The PDK used here is ASAP7 with modified .lib files: the timing, capacitance and power values were changed, while the .lef, .gds and wire RC files are unchanged. All results below are for the modified .lib, and differ from what the original PDK gives.

--- src/rtl/edge_detect_multi.sv ---
// Multi-channel edge detector: per-channel synchronizer, debounce filter,
// qualified rise/fall pulses and sticky pending/overflow flags feeding one irq.
module edge_detect_multi #(
    parameter int WIDTH       = 8,
    parameter int SYNC_STAGES = 2,
    parameter int DEBOUNCE    = 4
) (
    input  logic             clk,
    input  logic             rst,
    input  logic [WIDTH-1:0] a,
    input  logic [WIDTH-1:0] en,
    input  logic [WIDTH-1:0] rise_en,
    input  logic [WIDTH-1:0] fall_en,
    input  logic [WIDTH-1:0] clr,
    output logic [WIDTH-1:0] level,
    output logic [WIDTH-1:0] rise,
    output logic [WIDTH-1:0] fall,
    output logic [WIDTH-1:0] event_pend,
    output logic [WIDTH-1:0] ovf,
    output logic             irq
);

    localparam int CW = $clog2(DEBOUNCE + 1);
    localparam logic [CW-1:0] CNT_MAX = CW'(DEBOUNCE - 1);
    localparam logic [CW-1:0] CNT_ONE = CW'(1);

    logic [WIDTH-1:0] s;
    logic [CW-1:0]    cnt_q [WIDTH];
    logic [CW-1:0]    cnt_d [WIDTH];
    logic [WIDTH-1:0] accept;
    logic [WIDTH-1:0] level_q, level_d;
    logic [WIDTH-1:0] rise_q, rise_d;
    logic [WIDTH-1:0] fall_q, fall_d;
    logic [WIDTH-1:0] pend_q, pend_d;
    logic [WIDTH-1:0] ovf_q, ovf_d;
    logic [WIDTH-1:0] q;

    generate
        if (SYNC_STAGES == 0) begin : g_nosync
            assign s = a;
        end else begin : g_sync
            logic [WIDTH-1:0] sync_q [SYNC_STAGES];
            always_ff @(posedge clk) begin
                if (rst) begin
                    for (int i = 0; i < SYNC_STAGES; i++) sync_q[i] <= '0;
                end else begin
                    sync_q[0] <= a;
                    for (int i = 1; i < SYNC_STAGES; i++) sync_q[i] <= sync_q[i-1];
                end
            end
            assign s = sync_q[SYNC_STAGES-1];
        end
    endgenerate

    // A channel flips only after DEBOUNCE consecutive samples disagreeing with level.
    always_comb begin
        for (int i = 0; i < WIDTH; i++) begin
            cnt_d[i]  = '0;
            accept[i] = 1'b0;
            if (s[i] != level_q[i]) begin
                if (cnt_q[i] == CNT_MAX) accept[i] = 1'b1;
                else                     cnt_d[i]  = cnt_q[i] + CNT_ONE;
            end
        end
        level_d = level_q ^ accept;
        rise_d  = accept & level_d & en & rise_en;
        fall_d  = accept & ~level_d & en & fall_en;
        q       = rise_d | fall_d;
        // A new edge wins over clr so no event is lost; clr acknowledges the old one.
        pend_d  = q | (pend_q & ~clr);
        ovf_d   = (q & pend_q & ~clr) | (ovf_q & ~clr);
    end

    always_ff @(posedge clk) begin
        if (rst) begin
            for (int i = 0; i < WIDTH; i++) cnt_q[i] <= '0;
            level_q <= '0;
            rise_q  <= '0;
            fall_q  <= '0;
            pend_q  <= '0;
            ovf_q   <= '0;
        end else begin
            for (int i = 0; i < WIDTH; i++) cnt_q[i] <= cnt_d[i];
            level_q <= level_d;
            rise_q  <= rise_d;
            fall_q  <= fall_d;
            pend_q  <= pend_d;
            ovf_q   <= ovf_d;
        end
    end

    assign level      = level_q;
    assign rise       = rise_q;
    assign fall       = fall_q;
    assign event_pend = pend_q;
    assign ovf        = ovf_q;
    assign irq        = |pend_q;

endmodule

--- config.mk ---
export PLATFORM = asap7
export DESIGN_NAME = edge_detect_multi
export DESIGN_NICKNAME = d
export VERILOG_FILES = /design/src/rtl/edge_detect_multi.sv
export SDC_FILE = /design/constraint.sdc
export NUM_CORES = 1
export LEC_CHECK = 0
export ABC_AREA = 0
export BC_NLDM_LIB_FILES = /design/modified/asap7sc7p5t_AO_RVT_FF_nldm_211120.lib /design/modified/asap7sc7p5t_INVBUF_RVT_FF_nldm_220122.lib /design/modified/asap7sc7p5t_OA_RVT_FF_nldm_211120.lib /design/modified/asap7sc7p5t_SIMPLE_RVT_FF_nldm_211120.lib /design/modified/asap7sc7p5t_SEQ_RVT_FF_nldm_220123.lib
export BUFFER_PORTS_ARGS = -buffer_cell BUFx2_ASAP7_75t_R
export CAP_MARGIN = 30
export CORE_ASPECT_RATIO = 1.1
export CORE_MARGIN = 1
export CORE_UTILIZATION = 52
export CORNER = BC
export CTS_CLUSTER_DIAMETER = 20
export DETAILED_ROUTE_END_ITERATION = 12
export PLACE_DENSITY = 0.83
export SETUP_SLACK_MARGIN = 2.0
export SLEW_MARGIN = 40
export SYNTH_ARGS = -nofsm -noshare
export SYNTH_HDL_FRONTEND = slang
export SYNTH_SLANG_ARGS = --single-unit
export TNS_END_PERCENT = 100
--- constraint.sdc ---
# times in ps, capacitances in fF
create_clock -name clk -period 260 [get_ports clk]
set_input_delay 26 -clock clk [delete_from_list [all_inputs] [get_ports clk]]
set_output_delay 26 -clock clk [all_outputs]
set_load 2 [all_outputs]
--- asap7_excerpts/config.mk ---
# Excerpt of asap7/config.mk
# A value set with ?= is a default, which the design's own settings replace.
export DONT_USE_CELLS          = *x1p*_ASAP7* *xp*_ASAP7*
export DONT_USE_CELLS          += SDF* ICG*
export PLACE_DENSITY ?= 0.60
export MIN_ROUTING_LAYER       ?= M2
export MIN_CLK_ROUTING_LAYER   ?= M4
export MAX_ROUTING_LAYER       ?= M7
--- asap7_excerpts/tech.lef ---
# Excerpt of asap7/lef/asap7_tech_1x_201209.lef
LAYER M2
  TYPE ROUTING ;
  DIRECTION HORIZONTAL ;
  WIDTH 0.018 ;
  PITCH 0.045 0.036 ;
END M2
LAYER M3
  TYPE ROUTING ;
  DIRECTION VERTICAL ;
  PITCH 0.036 ;
  WIDTH 0.018 ;
END M3
LAYER M4
  TYPE ROUTING ;
  DIRECTION HORIZONTAL ;
  PITCH 0.048 ;
  WIDTH 0.024 ;
END M4
LAYER M5
  TYPE ROUTING ;
  DIRECTION VERTICAL ;
  PITCH 0.048 ;
  WIDTH 0.024 ;
END M5
LAYER M6
  TYPE ROUTING ;
  DIRECTION HORIZONTAL ;
  PITCH 0.064 ;
  WIDTH 0.032 ;
END M6
LAYER M7
  TYPE ROUTING ;
  DIRECTION VERTICAL ;
  PITCH 0.064 ;
  WIDTH 0.032 ;
  TYPE ROUTING ;
  DIRECTION VERTICAL ;
END M7
# Excerpt of asap7/lef/asap7sc7p5t_28_R_1x_220121a.lef
SITE asap7sc7p5t
  CLASS CORE ;
  SIZE 0.054 BY 0.270 ;
END asap7sc7p5t
--- asap7_excerpts/setRC.tcl ---
# Excerpt of asap7/setRC.tcl
# Resistance in kohm and capacitance in fF, per um of wire. Final timing uses extracted values instead.
set_layer_rc -layer M2 -resistance 4.62311E-02 -capacitance 1.84542E-01
set_layer_rc -layer M3 -resistance 3.63251E-02 -capacitance 1.53955E-01
set_layer_rc -layer M4 -resistance 2.03083E-02 -capacitance 1.89434E-01
set_layer_rc -layer M5 -resistance 1.93005E-02 -capacitance 1.71593E-01
set_layer_rc -layer M6 -resistance 1.18619E-02 -capacitance 1.76146E-01
set_layer_rc -layer M7 -resistance 1.25311E-02 -capacitance 1.47030E-01
set_wire_rc -signal -resistance 3.23151E-02 -capacitance 1.73323E-01
set_wire_rc -clock -resistance 5.13971E-02 -capacitance 1.44549E-01
--- asap7_excerpts/modified/cells.lib ---
/* Modified .lib (not the original ASAP7 values) */
/* An excerpt, not the whole library; the values are the modified ones that the flow read. Cells:
   for some kinds of gate, the type with the most instances after synthesis of run 1. It also covers
   part of the worst setup path after synthesis of run 1. Delay tables are given for some arcs of
   that path, cut to the rows and columns near its slews and loads. The other tables are samples,
   cut to their first index points. Units and nominal conditions, the same in each file, are given
   once. Everything else is left out. */
/* /design/modified/asap7sc7p5t_AO_RVT_FF_nldm_211120.lib (modified) */
library (asap7sc7p5t_AO_RVT_FF_nldm_211120) {
  delay_model : table_lookup;
  capacitive_load_unit (1,ff);
  leakage_power_unit : "1pW";
  time_unit : "1ps";
  voltage_unit : "1V";
  input_threshold_pct_fall : 50;
  input_threshold_pct_rise : 50;
  nom_voltage : 0.77;
  output_threshold_pct_fall : 50;
  output_threshold_pct_rise : 50;
  slew_lower_threshold_pct_fall : 10;
  slew_lower_threshold_pct_rise : 10;
  slew_upper_threshold_pct_fall : 90;
  slew_upper_threshold_pct_rise : 90;
  lu_table_template (delay_template_7x7_x1) {
    variable_1 : input_net_transition;
    variable_2 : total_output_net_capacitance;
  }
  cell (AO21x1_ASAP7_75t_R) {
    area : 0.08748;
    leakage_power () {
      value : 117.282;
    }
    pin (Y) {
      direction : output;
      function : "(A1 * A2) + (B)";
    }
    pin (A1) {
      direction : input;
      capacitance : 0.471206;
      rise_capacitance : 0.471206;
      fall_capacitance : 0.464814;
    }
    pin (A2) {
      direction : input;
      capacitance : 0.481971;
      rise_capacitance : 0.481971;
      fall_capacitance : 0.481841;
    }
    pin (B) {
      direction : input;
      capacitance : 0.482192;
      rise_capacitance : 0.476382;
      fall_capacitance : 0.482192;
    }
  }
  cell (AOI211x1_ASAP7_75t_R) {
    area : 0.17496;
    pin (Y) {
      direction : output;
      function : "(!A1 * !B * !C) + (!A2 * !B * !C)";
      timing () {
        related_pin : "A1";
        timing_sense : negative_unate;
        timing_type : combinational;
        cell_rise (delay_template_7x7_x1) {
          index_1 ("10, 20, 40");
          index_2 ("0.72, 1.44, 2.88");
          values ( \
            "16.2296, 20.4372, 28.7453", \
            "18.5866, 23.1017, 31.54", \
            "21.7403, 26.8535, 36.1424" \
          );
        }
      }
    }
    pin (A1) {
      direction : input;
      capacitance : 0.695985;
      rise_capacitance : 0.689396;
      fall_capacitance : 0.695985;
    }
    pin (A2) {
      direction : input;
      capacitance : 0.75772;
      rise_capacitance : 0.745702;
      fall_capacitance : 0.75772;
    }
    pin (B) {
      direction : input;
      capacitance : 0.741055;
      rise_capacitance : 0.728659;
      fall_capacitance : 0.741055;
    }
    pin (C) {
      direction : input;
      capacitance : 0.805357;
      rise_capacitance : 0.805357;
      fall_capacitance : 0.804103;
    }
  }
}
/* /design/modified/asap7sc7p5t_INVBUF_RVT_FF_nldm_220122.lib (modified) */
library (asap7sc7p5t_INVBUF_RVT_FF_nldm_211120) {
  lu_table_template (delay_template_7x7_x1) {
    variable_1 : input_net_transition;
    variable_2 : total_output_net_capacitance;
  }
  power_lut_template (power_template_7x7_x1) {
    variable_1 : input_transition_time;
    variable_2 : total_output_net_capacitance;
  }
  cell (BUFx2_ASAP7_75t_R) {
    area : 0.0729;
    leakage_power () {
      value : 158.301;
    }
    pin (Y) {
      direction : output;
      function : "A";
      timing () {
        related_pin : "A";
        timing_sense : positive_unate;
        timing_type : combinational;
        cell_rise (delay_template_7x7_x1) {
          index_1 ("10, 20");
          index_2 ("1.44, 2.88");
          values ( \
            "20.2687, 23.5215", \
            "24.1219, 27.3543" \
          );
        }
      }
    }
    pin (A) {
      direction : input;
      capacitance : 0.577042;
      rise_capacitance : 0.577042;
      fall_capacitance : 0.576706;
    }
  }
  cell (INVx1_ASAP7_75t_R) {
    area : 0.04374;
    leakage_power () {
      value : 52.1859;
    }
    pin (Y) {
      direction : output;
      function : "!A";
      internal_power () {
        related_pin : "A";
        rise_power (power_template_7x7_x1) {
          index_1 ("5, 10");
          index_2 ("0.72, 1.44");
          values ( \
            "0.135819, 0.139881", \
            "0.130771, 0.133215" \
          );
        }
      }
    }
    pin (A) {
      direction : input;
      capacitance : 0.50595;
      rise_capacitance : 0.505922;
      fall_capacitance : 0.50595;
    }
  }
  cell (INVx2_ASAP7_75t_R) {
    area : 0.05832;
    pin (Y) {
      direction : output;
      function : "!A";
      timing () {
        related_pin : "A";
        timing_sense : negative_unate;
        timing_type : combinational;
        cell_fall (delay_template_7x7_x1) {
          index_1 ("40, 80, 160");
          index_2 ("2.88, 5.76");
          values ( \
            "17.8052, 25.9107", \
            "22.4884, 33.2612", \
            "27.8932, 42.311" \
          );
        }
      }
    }
    pin (A) {
      direction : input;
      capacitance : 0.977133;
      rise_capacitance : 0.976423;
      fall_capacitance : 0.977133;
    }
  }
}
/* /design/modified/asap7sc7p5t_OA_RVT_FF_nldm_211120.lib (modified) */
library (asap7sc7p5t_OA_RVT_FF_nldm_211120) {
  lu_table_template (delay_template_7x7_x1) {
    variable_1 : input_net_transition;
    variable_2 : total_output_net_capacitance;
  }
  cell (OA211x2_ASAP7_75t_R) {
    area : 0.11664;
    leakage_power () {
      value : 217.543;
    }
    pin (Y) {
      direction : output;
      function : "(A1 * B * C) + (A2 * B * C)";
      timing () {
        related_pin : "A2";
        timing_sense : positive_unate;
        timing_type : combinational;
        cell_rise (delay_template_7x7_x1) {
          index_1 ("20, 40");
          index_2 ("1.44, 2.88");
          values ( \
            "35.5652, 39.9694", \
            "42.0234, 46.5388" \
          );
        }
      }
    }
    pin (A1) {
      direction : input;
      capacitance : 0.470814;
      rise_capacitance : 0.466876;
      fall_capacitance : 0.470814;
    }
    pin (A2) {
      direction : input;
      capacitance : 0.496265;
      rise_capacitance : 0.495958;
      fall_capacitance : 0.496265;
    }
    pin (B) {
      direction : input;
      capacitance : 0.380205;
      rise_capacitance : 0.380205;
      fall_capacitance : 0.374353;
    }
    pin (C) {
      direction : input;
      capacitance : 0.389117;
      rise_capacitance : 0.389117;
      fall_capacitance : 0.382054;
    }
  }
}
/* /design/modified/asap7sc7p5t_SIMPLE_RVT_FF_nldm_211120.lib (modified) */
library (asap7sc7p5t_SIMPLE_RVT_FF_nldm_250407) {
  lu_table_template (delay_template_7x7) {
    variable_1 : input_net_transition;
    variable_2 : total_output_net_capacitance;
  }
  power_lut_template (power_template_7x7) {
    variable_1 : input_transition_time;
    variable_2 : total_output_net_capacitance;
  }
  cell (AND3x1_ASAP7_75t_R) {
    area : 0.08748;
    cell_leakage_power : 79.9581;
    leakage_power () {
      value : 79.9581;
    }
    pin (Y) {
      direction : output;
      function : "(A * B * C)";
      timing () {
        related_pin : "A";
        timing_sense : positive_unate;
        timing_type : combinational;
        cell_rise (delay_template_7x7) {
          index_1 ("5, 10");
          index_2 ("0.72, 1.44");
          values ( \
            "25.9757, 30.1974", \
            "28.0466, 32.2448" \
          );
        }
      }
      internal_power () {
        related_pin : "C";
        rise_power (power_template_7x7) {
          index_1 ("5, 10, 20");
          index_2 ("0.72, 1.44");
          values ( \
            "0.351261, 0.3608", \
            "0.340904, 0.35034", \
            "0.331294, 0.337467" \
          );
        }
      }
    }
    pin (A) {
      direction : input;
      capacitance : 0.58799;
      rise_capacitance : 0.58718;
      fall_capacitance : 0.58799;
    }
    pin (B) {
      direction : input;
      capacitance : 0.551202;
      rise_capacitance : 0.551202;
      fall_capacitance : 0.541148;
    }
    pin (C) {
      direction : input;
      capacitance : 0.580875;
      rise_capacitance : 0.580875;
      fall_capacitance : 0.57013;
    }
  }
  cell (NAND2x1_ASAP7_75t_R) {
    area : 0.08748;
    cell_leakage_power : 159.19;
    leakage_power () {
      value : 159.19;
    }
    pin (Y) {
      direction : output;
      function : "(!A) + (!B)";
      timing () {
        related_pin : "A";
        timing_sense : negative_unate;
        timing_type : combinational;
        cell_rise (delay_template_7x7) {
          index_1 ("5, 10, 20");
          index_2 ("0.72, 1.44, 2.88");
          values ( \
            "8.14269, 10.2451, 14.3318", \
            "9.86368, 11.9786, 16.0931", \
            "12.909, 15.4254, 19.7022" \
          );
        }
      }
    }
    pin (A) {
      direction : input;
      capacitance : 0.787655;
      rise_capacitance : 0.787655;
      fall_capacitance : 0.763076;
    }
    pin (B) {
      direction : input;
      capacitance : 0.788801;
      rise_capacitance : 0.787626;
      fall_capacitance : 0.788801;
    }
  }
  cell (NOR2x1_ASAP7_75t_R) {
    area : 0.08748;
    cell_leakage_power : 77.0665;
    leakage_power () {
      value : 77.0665;
    }
    pin (Y) {
      direction : output;
      function : "(!A * !B)";
      timing () {
        related_pin : "A";
        timing_sense : negative_unate;
        timing_type : combinational;
        cell_rise (delay_template_7x7) {
          index_1 ("5, 10, 20");
          index_2 ("0.72, 1.44, 2.88");
          values ( \
            "6.58985, 8.42458, 12.0131", \
            "7.77353, 9.66682, 13.2732", \
            "9.29849, 11.5558, 15.5631" \
          );
        }
      }
    }
    pin (A) {
      direction : input;
      capacitance : 0.947813;
      rise_capacitance : 0.915893;
      fall_capacitance : 0.947813;
    }
    pin (B) {
      direction : input;
      capacitance : 0.960645;
      rise_capacitance : 0.960645;
      fall_capacitance : 0.95894;
    }
  }
  cell (OR2x2_ASAP7_75t_R) {
    area : 0.08748;
    cell_leakage_power : 162.334;
    leakage_power () {
      value : 162.334;
    }
    pin (Y) {
      direction : output;
      function : "(A) + (B)";
    }
    pin (A) {
      direction : input;
      capacitance : 0.505225;
      rise_capacitance : 0.49413;
      fall_capacitance : 0.505225;
    }
    pin (B) {
      direction : input;
      capacitance : 0.503397;
      rise_capacitance : 0.503397;
      fall_capacitance : 0.502894;
    }
  }
  cell (OR4x1_ASAP7_75t_R) {
    area : 0.10206;
    pin (Y) {
      direction : output;
      function : "(A) + (B) + (C) + (D)";
      timing () {
        related_pin : "B";
        timing_sense : positive_unate;
        timing_type : combinational;
        cell_fall (delay_template_7x7) {
          index_1 ("20, 40, 80");
          index_2 ("1.44, 2.88");
          values ( \
            "39.7906, 46.0929", \
            "45.099, 51.4967", \
            "53.3262, 59.8838" \
          );
        }
      }
    }
    pin (A) {
      direction : input;
      capacitance : 0.578098;
      rise_capacitance : 0.578098;
      fall_capacitance : 0.576734;
    }
    pin (B) {
      direction : input;
      capacitance : 0.540008;
      rise_capacitance : 0.529887;
      fall_capacitance : 0.540008;
    }
    pin (C) {
      direction : input;
      capacitance : 0.538854;
      rise_capacitance : 0.527706;
      fall_capacitance : 0.538854;
    }
    pin (D) {
      direction : input;
      capacitance : 0.55479;
      rise_capacitance : 0.54267;
      fall_capacitance : 0.55479;
    }
  }
  cell (XOR2x2_ASAP7_75t_R) {
    area : 0.16038;
    cell_leakage_power : 228.694;
    leakage_power () {
      value : 228.694;
    }
    pin (Y) {
      direction : output;
      function : "(A * !B) + (!A * B)";
      timing () {
        related_pin : "A";
        timing_sense : non_unate;
        timing_type : combinational;
        cell_rise (delay_template_7x7) {
          index_1 ("5, 10, 20");
          index_2 ("1.44, 2.88, 5.76");
          values ( \
            "26.0527, 28.9684, 33.9319", \
            "27.7076, 30.628, 35.5905", \
            "30.5857, 33.5086, 38.4742" \
          );
        }
      }
    }
    pin (A) {
      direction : input;
      capacitance : 0.736911;
      rise_capacitance : 0.679852;
      fall_capacitance : 0.736911;
    }
    pin (B) {
      direction : input;
      capacitance : 0.800488;
      rise_capacitance : 0.800488;
      fall_capacitance : 0.795648;
    }
  }
}
/* /design/modified/asap7sc7p5t_SEQ_RVT_FF_nldm_220123.lib (modified) */
library (asap7sc7p5t_SEQ_RVT_FF_nldm_220123) {
  lu_table_template (delay_template_7x7) {
    variable_1 : input_net_transition;
    variable_2 : total_output_net_capacitance;
  }
  power_lut_template (passive_power_template_7x1) {
    variable_1 : input_transition_time;
  }
  cell (DFFHQNx1_ASAP7_75t_R) {
    area : 0.2916;
    leakage_power () {
      value : 298.382;
    }
    pin (QN) {
      direction : output;
      function : "IQN";
      timing () {
        related_pin : "CLK";
        timing_sense : non_unate;
        timing_type : rising_edge;
        cell_rise (delay_template_7x7) {
          index_1 ("5, 10");
          index_2 ("2.88, 5.76, 11.52");
          values ( \
            "70.1793, 85.2217, 111.553", \
            "72.7191, 87.7953, 114.148" \
          );
        }
      }
    }
    pin (CLK) {
      direction : input;
      capacitance : 0.370627;
      rise_capacitance : 0.367389;
      fall_capacitance : 0.370627;
      internal_power () {
        when : "(!D * !QN)";
        fall_power (passive_power_template_7x1) {
          index_1 ("5, 10, 20");
          values ( \
            "1.02191, 1.01366, 1.00632" \
          );
        }
      }
    }
    pin (D) {
      direction : input;
      capacitance : 0.441158;
      rise_capacitance : 0.441158;
      fall_capacitance : 0.439672;
    }
    ff (IQN,IQNN) {
      clocked_on : "CLK";
      next_state : "!D";
    }
  }
}
(results with the modified .lib)
**Cells and area after synthesis of run 1, for the excerpt's cell types**

Cells by type:

| cell | number | area (um2) |
|---|---|---|
| DFFHQNx1 | 80 | 23.328 |
| INVx1 | 62 | 2.712 |
| AND3x1 | 46 | 4.024 |
| BUFx2 | 22 | 1.604 |
| XOR2x2 | 16 | 2.566 |
| OA211x2 | 14 | 1.633 |
| NOR2x1 | 14 | 1.225 |
| AO21x1 | 10 | 0.875 |
| NAND2x1 | 9 | 0.787 |
| OR2x2 | 5 | 0.437 |
| INVx2 | 5 | 0.292 |
| OR4x1 | 2 | 0.204 |
| AOI211x1 | 1 | 0.175 |
| other types (12) | 59 | 6.342 |
| all cells | 345 | 46.204 |

**Worst setup path after synthesis of run 1, arc by arc**

Ideal clock, no wire load.

- Path type: reg2reg
- Clock arrival at the launching flip-flop: 0.0 ps

Arc by arc:

| cell | arc | transitions | input slew (ps) | fanout | load (fF) | cell delay (ps) | output arrival (ps) |
|---|---|---|---|---|---|---|---|
| DFFHQNx1 | CLK to QN | rise to rise | 0.0 | 5 | 3.56 | 71.2 | 71.2 |
| INVx2 | A to Y | rise to fall | 49.0 | 3 | 3.00 | 19.2 | 90.4 |
| OR4x1 | B to Y | fall to fall | 24.4 | 2 | 1.46 | 41.0 | 131.5 |
| AOI211x1 | A1 to Y | fall to rise | 19.1 | 1 | 0.50 | 17.0 | 148.4 |
| OA211x2 | A2 to Y | rise to rise | 24.9 | 1 | 0.58 | 34.5 | 182.9 |
| BUFx2 | A to Y | rise to rise | 12.2 | 1 | 0.44 | 18.8 | 201.8 |

- Arrival time: 201.8 ps
- Required time: 235.1 ps
- Setup slack: 33.3 ps

(results with the modified .lib)
==> flow_summary.json, run 1 <==
{
  "final_nets": 511,
  "insertedDiodeCount": 0,
  "syn_area_per_cell_sq_um": 0.1339,
  "r2r-start": "cnt_q[1][9]",
  "hp-start": "en[2]",
  "startpoint_type": "flip-flop",
  "synthesis.nets": 387,
  "core-area_sq_um": 86.61,
  "fillers": 385,
  "p_int_mw": 0.7857,
  "cts_made_buffers": 9,
  "syn_inst": 345,
  "dpl_cell_area_sq_um": 51.92,
  "yosysTopAreaCellShare_pct": 50.49,
  "die_area_sq_um": 130.6,
  "path_max_fanout": 2,
  "htreeDepth": 3,
  "synth-seq-cells": 80,
  "port_buffers": 82,
  "track_usage_pct": 7.557,
  "viasPerCell": 5.739,
  "gp_congestion": 0.5455,
  "grt_start_max_net_pins": 64,
  "skew_ps": 5.282,
  "num_rows": 36,
  "place_ws_ps": 51.20,
  "min_period_over_period_pct": 108.4,
  "comb_power_share_pct": 6.7,
  "die_height_um": 11.89,
  "overflow": 0,
  "post-synth-top-count-cell": "DFFHQNx1",
  "layout_setup_ws_ps": -21.74,
  "slew_headroom_pct": 82.61,
  "critPathCaptureType": "primary output",
  "first_global_vias": 3152,
  "ys.flop_type": "DFFHQNx1",
  "remaining_drc_errors": 0,
  "fin_setup_tns_ps": -21.74,
  "slew_violations": 0,
  "clockBufferDepth": 2,
  "clk_pin_slew_ps": 31,
  "cts.sinks": 80,
  "cts_tree": "done",
  "maxCapViolCount": 0,
  "grt_pass1_wl_mm": 1.276,
  "peakVddDrop_mv": 3.689,
  "cts-root-buf": "BUFx2",
  "grt_setup_unrepaired": "yes",
  "critPathRequiredTime_ps": 234,
  "drive_gt1_share_pct": 47.99,
  "die_width_um": 10.99,
  "setup.worst_path.start": "event_pend[4]",
  "switching_share_pct": 15.63,
  "detail_route.wl_per_cell_um": 1.409,
  "wirelength_um": 768,
  "syn_area_sq_um": 46.20,
  "fmax_ghz": 3.549,
  "async_reset_ff_share_pct": 0,
  "p_per_area_nw_per_um2": 16230,
  "final_hold_viol_count": 0,
  "yosysUniqueCellTypes": 25,
  "power_frac_clock_pct": 22.8,
  "first_iter_violations": 63,
  "p_switching_mw": 0.1456,
  "status": "finished, violations left",
  "synth_area_leaders": "DFFHQNx1 (50%), AND3x1 (8.7%), INVx1 (5.9%), XOR2x2 (5.6%), AND2x2 (4.4%)",
  "synth_seq_area_share_pct": 50.49,
  "place_hpwl_um": 549.6,
  "critPathKind": "reg -> out",
  "hold_slack_ps": 4.999,
  "min_period_ps": 281.7,
  "dr.pass1.iters": 3,
  "tightest_slew_ps": 55.65,
  "arrival_ps": 256,
  "p_total_mw": 0.9314,
  "synth_common_cells": "DFFHQNx1 (80), INVx1 (62), AND3x1 (46), AND2x2 (23), BUFx2 (22)",
  "hold_path.class": "in -> reg",
  "power.leakage_nw": 62.61,
  "initial_core_util_pct": 53.35,
  "clock_latency_ps": 64,
  "seq_power_share_pct": 70.5,
  "synth_top_area_cell": "DFFHQNx1",
  "syn2layout_area_growth_pct": 24.17,
  "violations": "negative setup slack",
  "dr_total_vias": 3128,
  "final_area_sq_um": 57.37,
  "yosysWarningCount": 1,
  "io_pins": 83,
  "setup_viol": 1,
  "postRouteAntennaNets": 0
}
[kinds of logic (layout without fill, tap and decap cells)]
kind of cell | count (synthesis) | in the layout | synth area share, %
AND/OR/NAND/NOR | 115 | 115 | 22.78
XOR/XNOR | 16 | 16 | 5.554
buffers and inverters | 97 | 225 | 12.21
flip-flops | 80 | 80 | 50.49
AO/OA/AOI/OAI | 37 | 37 | 8.962
[critical path: stages (launching register included)]
cell and delay [ps]:
DFFHQNx1 70, AND4x1 39, AND5x1 49, INVx1 11, BUFx3 22
[final cells by class]
| cell class | instances | area [sq um] | share of cell area, % |
|---|---|---|---|
| Clock inverter | 4 | 0.2479 | 0.4320 |
| Clock buffer | 11 | 0.8894 | 1.550 |
| Tap cell | 72 | 2.100 | 3.659 |
| Timing Repair Buffer | 142 | 10.38 | 18.09 |
| Sequential cell | 80 | 23.33 | 40.66 |
| Inverter | 68 | 3.193 | 5.565 |
| Multi-Input combinational cell | 168 | 17.23 | 30.04 |
[path summary, 6_finish.rpt]
| check | to | slack, ps | depth (start not counted) |
|---|---|---|---|
| setup / recovery | irq | -22 | 4 |
| hold / removal | rise[2] | 5 | 3 |
| setup reg to reg | fall[7] | 34 | 4 |
| hold reg to reg | g_sync.sync_q[0][15] | 47 | 1 |
[metrics by stage]
step | util, % | std cells
after CTS | 66.08 | 543
final | 66.25 | 545
after floorplan | - | 345
after detailed placement | 59.95 | 471
after global routing | 66.25 | 545
after global placement | 59.95 | 471
[power by group through the flow]
| stage | Clock, mW | Sequential [mW] | Combinational (mW) |
|---|---|---|---|
| finish | 0.213 | 0.656 | 0.0625 |
| global route | 0.231 | 0.657 | 0.0651 |
| CTS | 0.216 | 0.656 | 0.0613 |
| detailed placement | 0 | 0.682 | 0.0422 |
| global placement | 0 | 0.682 | 0.0418 |
| floorplan | 0 | 0.681 | 0.0268 |
[layout by cell type, fill, tap and decap left out]
cell	count
AND5x1	3
BUFx2	149
BUFx3	2
OR3x1	1
OR2x2	5
BUFx5	1
AO33x2	4
AND4x1	9
NAND2x1	9
NOR2x1	14
INVx4	1
OR4x1	2
BUFx4f	1
INVx1	64
AO32x1	4
OA211x2	14
AO21x1	10
INVx2	5
AOI211x1	1
XOR2x2	16
INVx3	1
AND2x2	23
INVx11	1
NOR3x1	3
AND3x1	46
DFFHQNx1	80
OA21x2	4
[timing repair]
action,CTS,global route
setup buffers,0,0
gates cloned,0,0
resized for setup,1,0
setup endpoints to repair,1,1
hold buffers,57,2
pin swaps,1,1
hold endpoints to repair,38,6
[state kept, by name (all words and copies together) (netlist names)]
register	count
cnt_q	24
event_pend	8
fall	8
g_sync.sync_q	16
level	8
ovf	8
rise	8
[layer usage]
| layer | wire [um] | vias to the layer above | GRT usage (%) |
|---|---|---|---|
| M5 | 45 | 0 | 3.287 |
| M6 | 0 | 0 | 0 |
| M2 | 297 | 1554 | 15.35 |
| M1 | - | 1341 | - |
| M4 | 72 | 48 | 3.422 |
| M7 | 0 | - | 0 |
| M3 | 351 | 185 | 15.06 |
Note: power is estimated with default switching activity, not from simulation.
==> run 2, diff against run 1 <==
- CTS_BUF_LIST: unset -> BUFx2_ASAP7_75t_R BUFx4_ASAP7_75t_R BUFx8_ASAP7_75t_R
- PLACE_DENSITY: 0.83 -> 0.78
(results with the modified .lib)
==> run 2 against run 1 <==
Effect of this change: the run still ends with negative setup slack unresolved; core utilization is 0.15 points higher; routed wire length is 2.5% higher; global-route usage is 0.19 points higher; worst setup slack worse by 0.47 ps; cell count is 0.55% higher; critical path depth stayed put; via count is 0.45% higher; flip-flop and latch count stayed put.
==> flow_summary.json, run 2 (synthesis gave the netlist of run 1 again) <==
{
  "fillers": 468,
  "tightest_slew_ps": 69.51,
  "viasPerCell": 5.734,
  "final_hold_viol_count": 0,
  "post-place-cells": 471,
  "dr_total_vias": 3142,
  "cts-root-buf": "BUFx2",
  "cpMaxStageDelayCell": "DFFHQNx1",
  "clock_latency_ps": 64,
  "place_ws_ps": 51.71,
  "min_period_ps": 282.2,
  "core-area_sq_um": 86.61,
  "htreeDepth": 3,
  "switching_share_pct": 15.78,
  "r2r_setup_slack_ps": 35,
  "crit_family": "simple AND/OR/NAND/NOR gates",
  "critPathCaptureType": "primary output",
  "final_cell_mix": "BUFx2 (152), DFFHQNx1 (80), INVx1 (63), AND3x1 (46), AND2x2 (23)",
  "setup_viol": 1,
  "syn2layout_area_growth_pct": 24.46,
  "min_period_over_period_pct": 108.5,
  "power_frac_clock_pct": 21.5,
  "final_common_cell": "BUFx2",
  "insertedDiodeCount": 0,
  "gp_congestion": 0.5014,
  "maxCapViolCount": 0,
  "cp_num_buf_inv": 2,
  "arrival_ps": 256,
  "skew_ps": 4.535,
  "status": "finished, violations left",
  "top_regs": "cnt_q (24), g_sync.sync_q (16)",
  "hold_end": "event_pend[3]",
  "path_cells": "AND4x1 -> AND5x1 -> INVx1 -> BUFx3",
  "register_area_sq_um": 23.33,
  "track_usage_pct": 7.743,
  "critPathRequiredTime_ps": 234,
  "clockBufferDepth": 2,
  "p_per_area_nw_per_um2": 15920,
  "die_height_um": 11.89,
  "initial_core_util_pct": 53.35,
  "r2r-start": "cnt_q[1][9]",
  "overflow": 0,
  "layout_setup_ws_ps": -22.21,
  "wirelength_um": 787,
  "final_util_pct": 66.40,
  "fin_setup_tns_ps": -22.21,
  "wl_m3_um": 392,
  "hold_slack_ps": 3.551,
  "slew_headroom_pct": 78.28,
  "final_nets": 514,
  "port_buffers": 82,
  "holdPathStages": 3,
  "grt_pass1_wl_mm": 1.307,
  "first_iter_violations": 36,
  "dr.pass1.iters": 4,
  "wl_m2_um": 291,
  "seq_power_share_pct": 71.7,
  "hp-start": "en[3]",
  "place_hpwl_um": 557.5,
  "power.leakage_nw": 62.86,
  "multi_input_area_sq_um": 17.23,
  "cts.sinks": 80,
  "drive_gt1_share_pct": 48.53,
  "clk_pin_slew_ps": 29,
  "max_flop_register": "cnt_q",
  "final_cells": 548,
  "peakVddDrop_mv": 3.615,
  "slew_violations": 0,
  "r2r_cells": 4,
  "io_pins": 83,
  "worst_r2r_endpoint": "rise[7]",
  "grt_start_max_net_pins": 64,
  "remaining_drc_errors": 0,
  "num_rows": 36,
  "hold_path.class": "in -> reg",
  "fmax_ghz": 3.544,
  "first_global_vias": 3198,
  "startpoint_type": "flip-flop",
  "postRouteAntennaNets": 0,
  "critical-path-max-stage-delay_ps": 70,
  "detail_route.wl_per_cell_um": 1.436,
  "die_area_sq_um": 130.6,
  "cts_made_buffers": 9,
  "cts_tree": "done",
  "grt_setup_unrepaired": "yes",
  "violations": "negative setup slack",
  "critPathKind": "reg -> out",
  "dr_wl_m4_um": 52,
  "die_width_um": 10.99,
  "comb_power_share_pct": 6.8,
  "largest_reg_flops": 24,
  "path_max_fanout": 2,
  "p_switching_mw": 0.1444,
  "p_int_mw": 0.7709
}
-- run 2: worst max path at each step --
stage,depth (start not counted),startpoint,slack (ps),end
3_3_place_gp,5,rst,52,ovf[4]
6_report,4,event_pend[3],-22,irq
5_1_grt,4,event_pend[3],-32,irq
3_5_place_dp,5,rst,52,ovf[4]
4_1_cts,4,event_pend[3],-23,irq
2_1_floorplan,5,level[7],33,ovf[7]
-- run 2: per-stage QoR --
step | area, sq um | total power, mW
after detailed placement | 51.92 | 0.7240
final | 57.50 | 0.9153
after CTS | 57.50 | 0.9185
after global routing | 57.50 | 0.9363
after floorplan | 46.20 | 0.7081
after global placement | 51.92 | 0.7234
-- run 2: repair_timing --
item                                    CTS  global route
endpoints found under the setup margin    1             1
pin swaps                                 1             1
setup buffers                             0             0
resized for setup                         1             0
hold buffers                             62             0
endpoints found under the hold margin    39             0
-- run 2: worst register-to-register path: cells and delay by family, from the launching register on --
| kind | cells | stage delay [ps] |
|---|---|---|
| buffers and inverters | 1 | 23 |
| AND/OR/NAND/NOR | 3 | 112 |
| flip-flops | 1 | 78 |
-- run 2: power groups by stage --
stage                     logic, mW  registers, mW  clock network (mW)
after detailed placement     0.0422          0.682                   0
after CTS                    0.0618          0.656               0.200
after global routing         0.0649          0.657               0.214
after floorplan              0.0268          0.681                   0
after global placement       0.0417          0.682                   0
final                        0.0622          0.656               0.197
-- run 2: metal layers --
layer | track usage (%) | share of wire, %
M7 | 0 | 0
M6 | 0 | 0
M5 | 4.263 | 6.5
M4 | 2.139 | 6.6
M3 | 16.46 | 50
M2 | 15.02 | 37
-- run 2: final cells by class --
class                   instances  area share, %
flip-flops and latches         80          40.57
clock buffers                  10          1.318
repair buffers                145          18.43
multi-input cells             168          29.97
clock inverters                 5         0.5071
inverters                      68          5.553
well taps                      72          3.651
==> run 3, diff against run 2 <==
- CORE_ASPECT_RATIO: 1.1 -> unset
(results with the modified .lib)
==> run 3 against run 2 <==
Effect of this change: the run still ends with negative setup slack unresolved; via count down 0.25%; combinational power decreased by 1%; clock skew rose by 0.42 ps; cell count fell by 1.6%; worst setup slack improved by 1.3 ps; first-iteration DRC count is 140% higher; hold slack got worse by 0.58 ps; critical path depth unchanged; die area barely moved; power is 0.98% higher; critical endpoint unchanged; largest power group unchanged.
==> flow_summary.json, run 3 (synthesis gave the netlist of run 1 again) <==
{
  "clock_latency_ps": 64,
  "grt_start_max_net_pins": 64,
  "startpoint_type": "flip-flop",
  "path_max_fanout": 2,
  "status": "finished, violations left",
  "dr.pass1.iters": 3,
  "io_pins": 83,
  "slew_violations": 0,
  "final_hold_viol_count": 0,
  "violations": "negative setup slack",
  "fillers": 436,
  "hold_path.class": "in -> reg",
  "postRouteAntennaNets": 0,
  "dpl_cell_area_sq_um": 51.80,
  "syn2layout_area_growth_pct": 23.45,
  "insertedDiodeCount": 0,
  "critPathCaptureType": "primary output",
  "place_hpwl_um": 541.7,
  "first_global_vias": 3104,
  "setup_viol": 1,
  "initial_core_util_pct": 53.57,
  "cts_made_buffers": 9,
  "num_rows": 34,
  "clk_pin_slew_ps": 29,
  "post-cts-setup-buffers": 0,
  "min_period_over_period_pct": 108.0,
  "cts.sinks": 80,
  "final_nets": 508,
  "arrival_ps": 255,
  "max_flop_register": "cnt_q",
  "overflow": 0,
  "grt_setup_unrepaired": "yes",
  "track_usage_pct": 7.289,
  "remaining_drc_errors": 0,
  "final_area_sq_um": 57.04,
  "top_regs": "cnt_q (24), g_sync.sync_q (16)",
  "detail_route.wl_per_cell_um": 1.395,
  "layout_setup_ws_ps": -20.90,
  "maxCapViolCount": 0,
  "fin_setup_tns_ps": -20.90,
  "gp_congestion": 0.5235,
  "fmax_ghz": 3.560,
  "slew_headroom_pct": 76.63,
  "viasPerCell": 5.814,
  "dr_wl_m4_um": 56,
  "die_height_um": 11.43,
  "cts-root-buf": "BUFx2",
  "p_per_area_nw_per_um2": 16210,
  "critPathRequiredTime_ps": 234,
  "peakVddDrop_mv": 4.431,
  "largest_reg_flops": 24,
  "wirelength_um": 752,
  "core-area_sq_um": 86.26,
  "htreeDepth": 3,
  "first_iter_violations": 85,
  "final_common_cell": "BUFx2",
  "die_width_um": 11.43,
  "wl_m2_um": 303,
  "min_period_ps": 280.9,
  "clockBufferDepth": 2,
  "drive_gt1_share_pct": 47.77,
  "tightest_slew_ps": 74.80,
  "die_area_sq_um": 130.6,
  "grt_pass1_wl_mm": 1.272,
  "critPathKind": "reg -> out",
  "power.leakage_nw": 62.31,
  "final_cell_mix": "BUFx2 (146), DFFHQNx1 (80), INVx1 (64), AND3x1 (46), AND2x2 (23)",
  "cts_tree": "done",
  "wl_m3_um": 349,
  "dr_total_vias": 3134,
  "skew_ps": 4.959,
  "port_buffers": 82
}
==> run 3: critical path, cell delays in order, from the launching register on <==
cell	delay (ps)
DFFHQNx1	71
AND4x1	39
AND5x1	49
INVx1	11
BUFx3	22
==> run 3: cell type report <==
type	instances	area [sq um]	share of cell area [%]
flip-flops and latches	80	23.33	40.90
multi-input cells	168	17.23	30.21
repair buffers	139	10.16	17.82
inverters	68	3.193	5.598
well taps	68	1.983	3.476
clock buffers	11	0.8602	1.508
clock inverters	5	0.2770	0.4857
==> run 3: timing repair <==
action / in CTS / in global routing
hold buffers: 55 / 1
endpoints found under the setup margin: 1 / 1
gates resized for setup: 1 / 0
endpoints found under the hold margin: 36 / 1
pin swaps: 1 / 0
==> run 3: report_power, final <==
group          total (mW)  internal (mW)  leakage [nW]  switching [mW]
sequential          0.656          0.652          26.0         0.00422
clock               0.207         0.0890          1.22           0.118
combinational      0.0613         0.0406          35.1          0.0207
==> run 3: per-stage QoR <==
stage / hold WS (ps) / cells / worst slack, ps / power (mW) / util, %
after CTS: 0.7525 / 538 / -22.37 / 0.9289 / 66.04
after detailed placement: 45.96 / 467 / 49.63 / 0.7241 / 60.06
after global placement: 45.54 / 467 / 51.91 / 0.7235 / 60.06
after floorplan: 24.47 / 345 / 33.31 / 0.7081 / -
final: 2.969 / 539 / -20.90 / 0.9243 / 66.13
after global routing: 0.07484 / 539 / -32.33 / 0.9463 / 66.13
==> run 3: path summary, 6_finish.rpt <==
check / from / to / slack, ps / cells past startpoint
setup / recovery: event_pend[5] / irq / -21 / 4
hold / removal: en[2] / event_pend[2] / 3 / 3
setup reg to reg: cnt_q[1][9] / rise[7] / 36 / 4
hold reg to reg: g_sync.sync_q[0][2] / g_sync.sync_q[0][10] / 47 / 1
==> run 3: routing by layer <==
metal / part of all wire [%] / GRT usage [%]
M7: 0 / 0
M4: 7.4 / 2.705
M3: 46 / 14.34
M6: 0 / 0
M2: 40 / 15.32
M5: 5.6 / 3.451
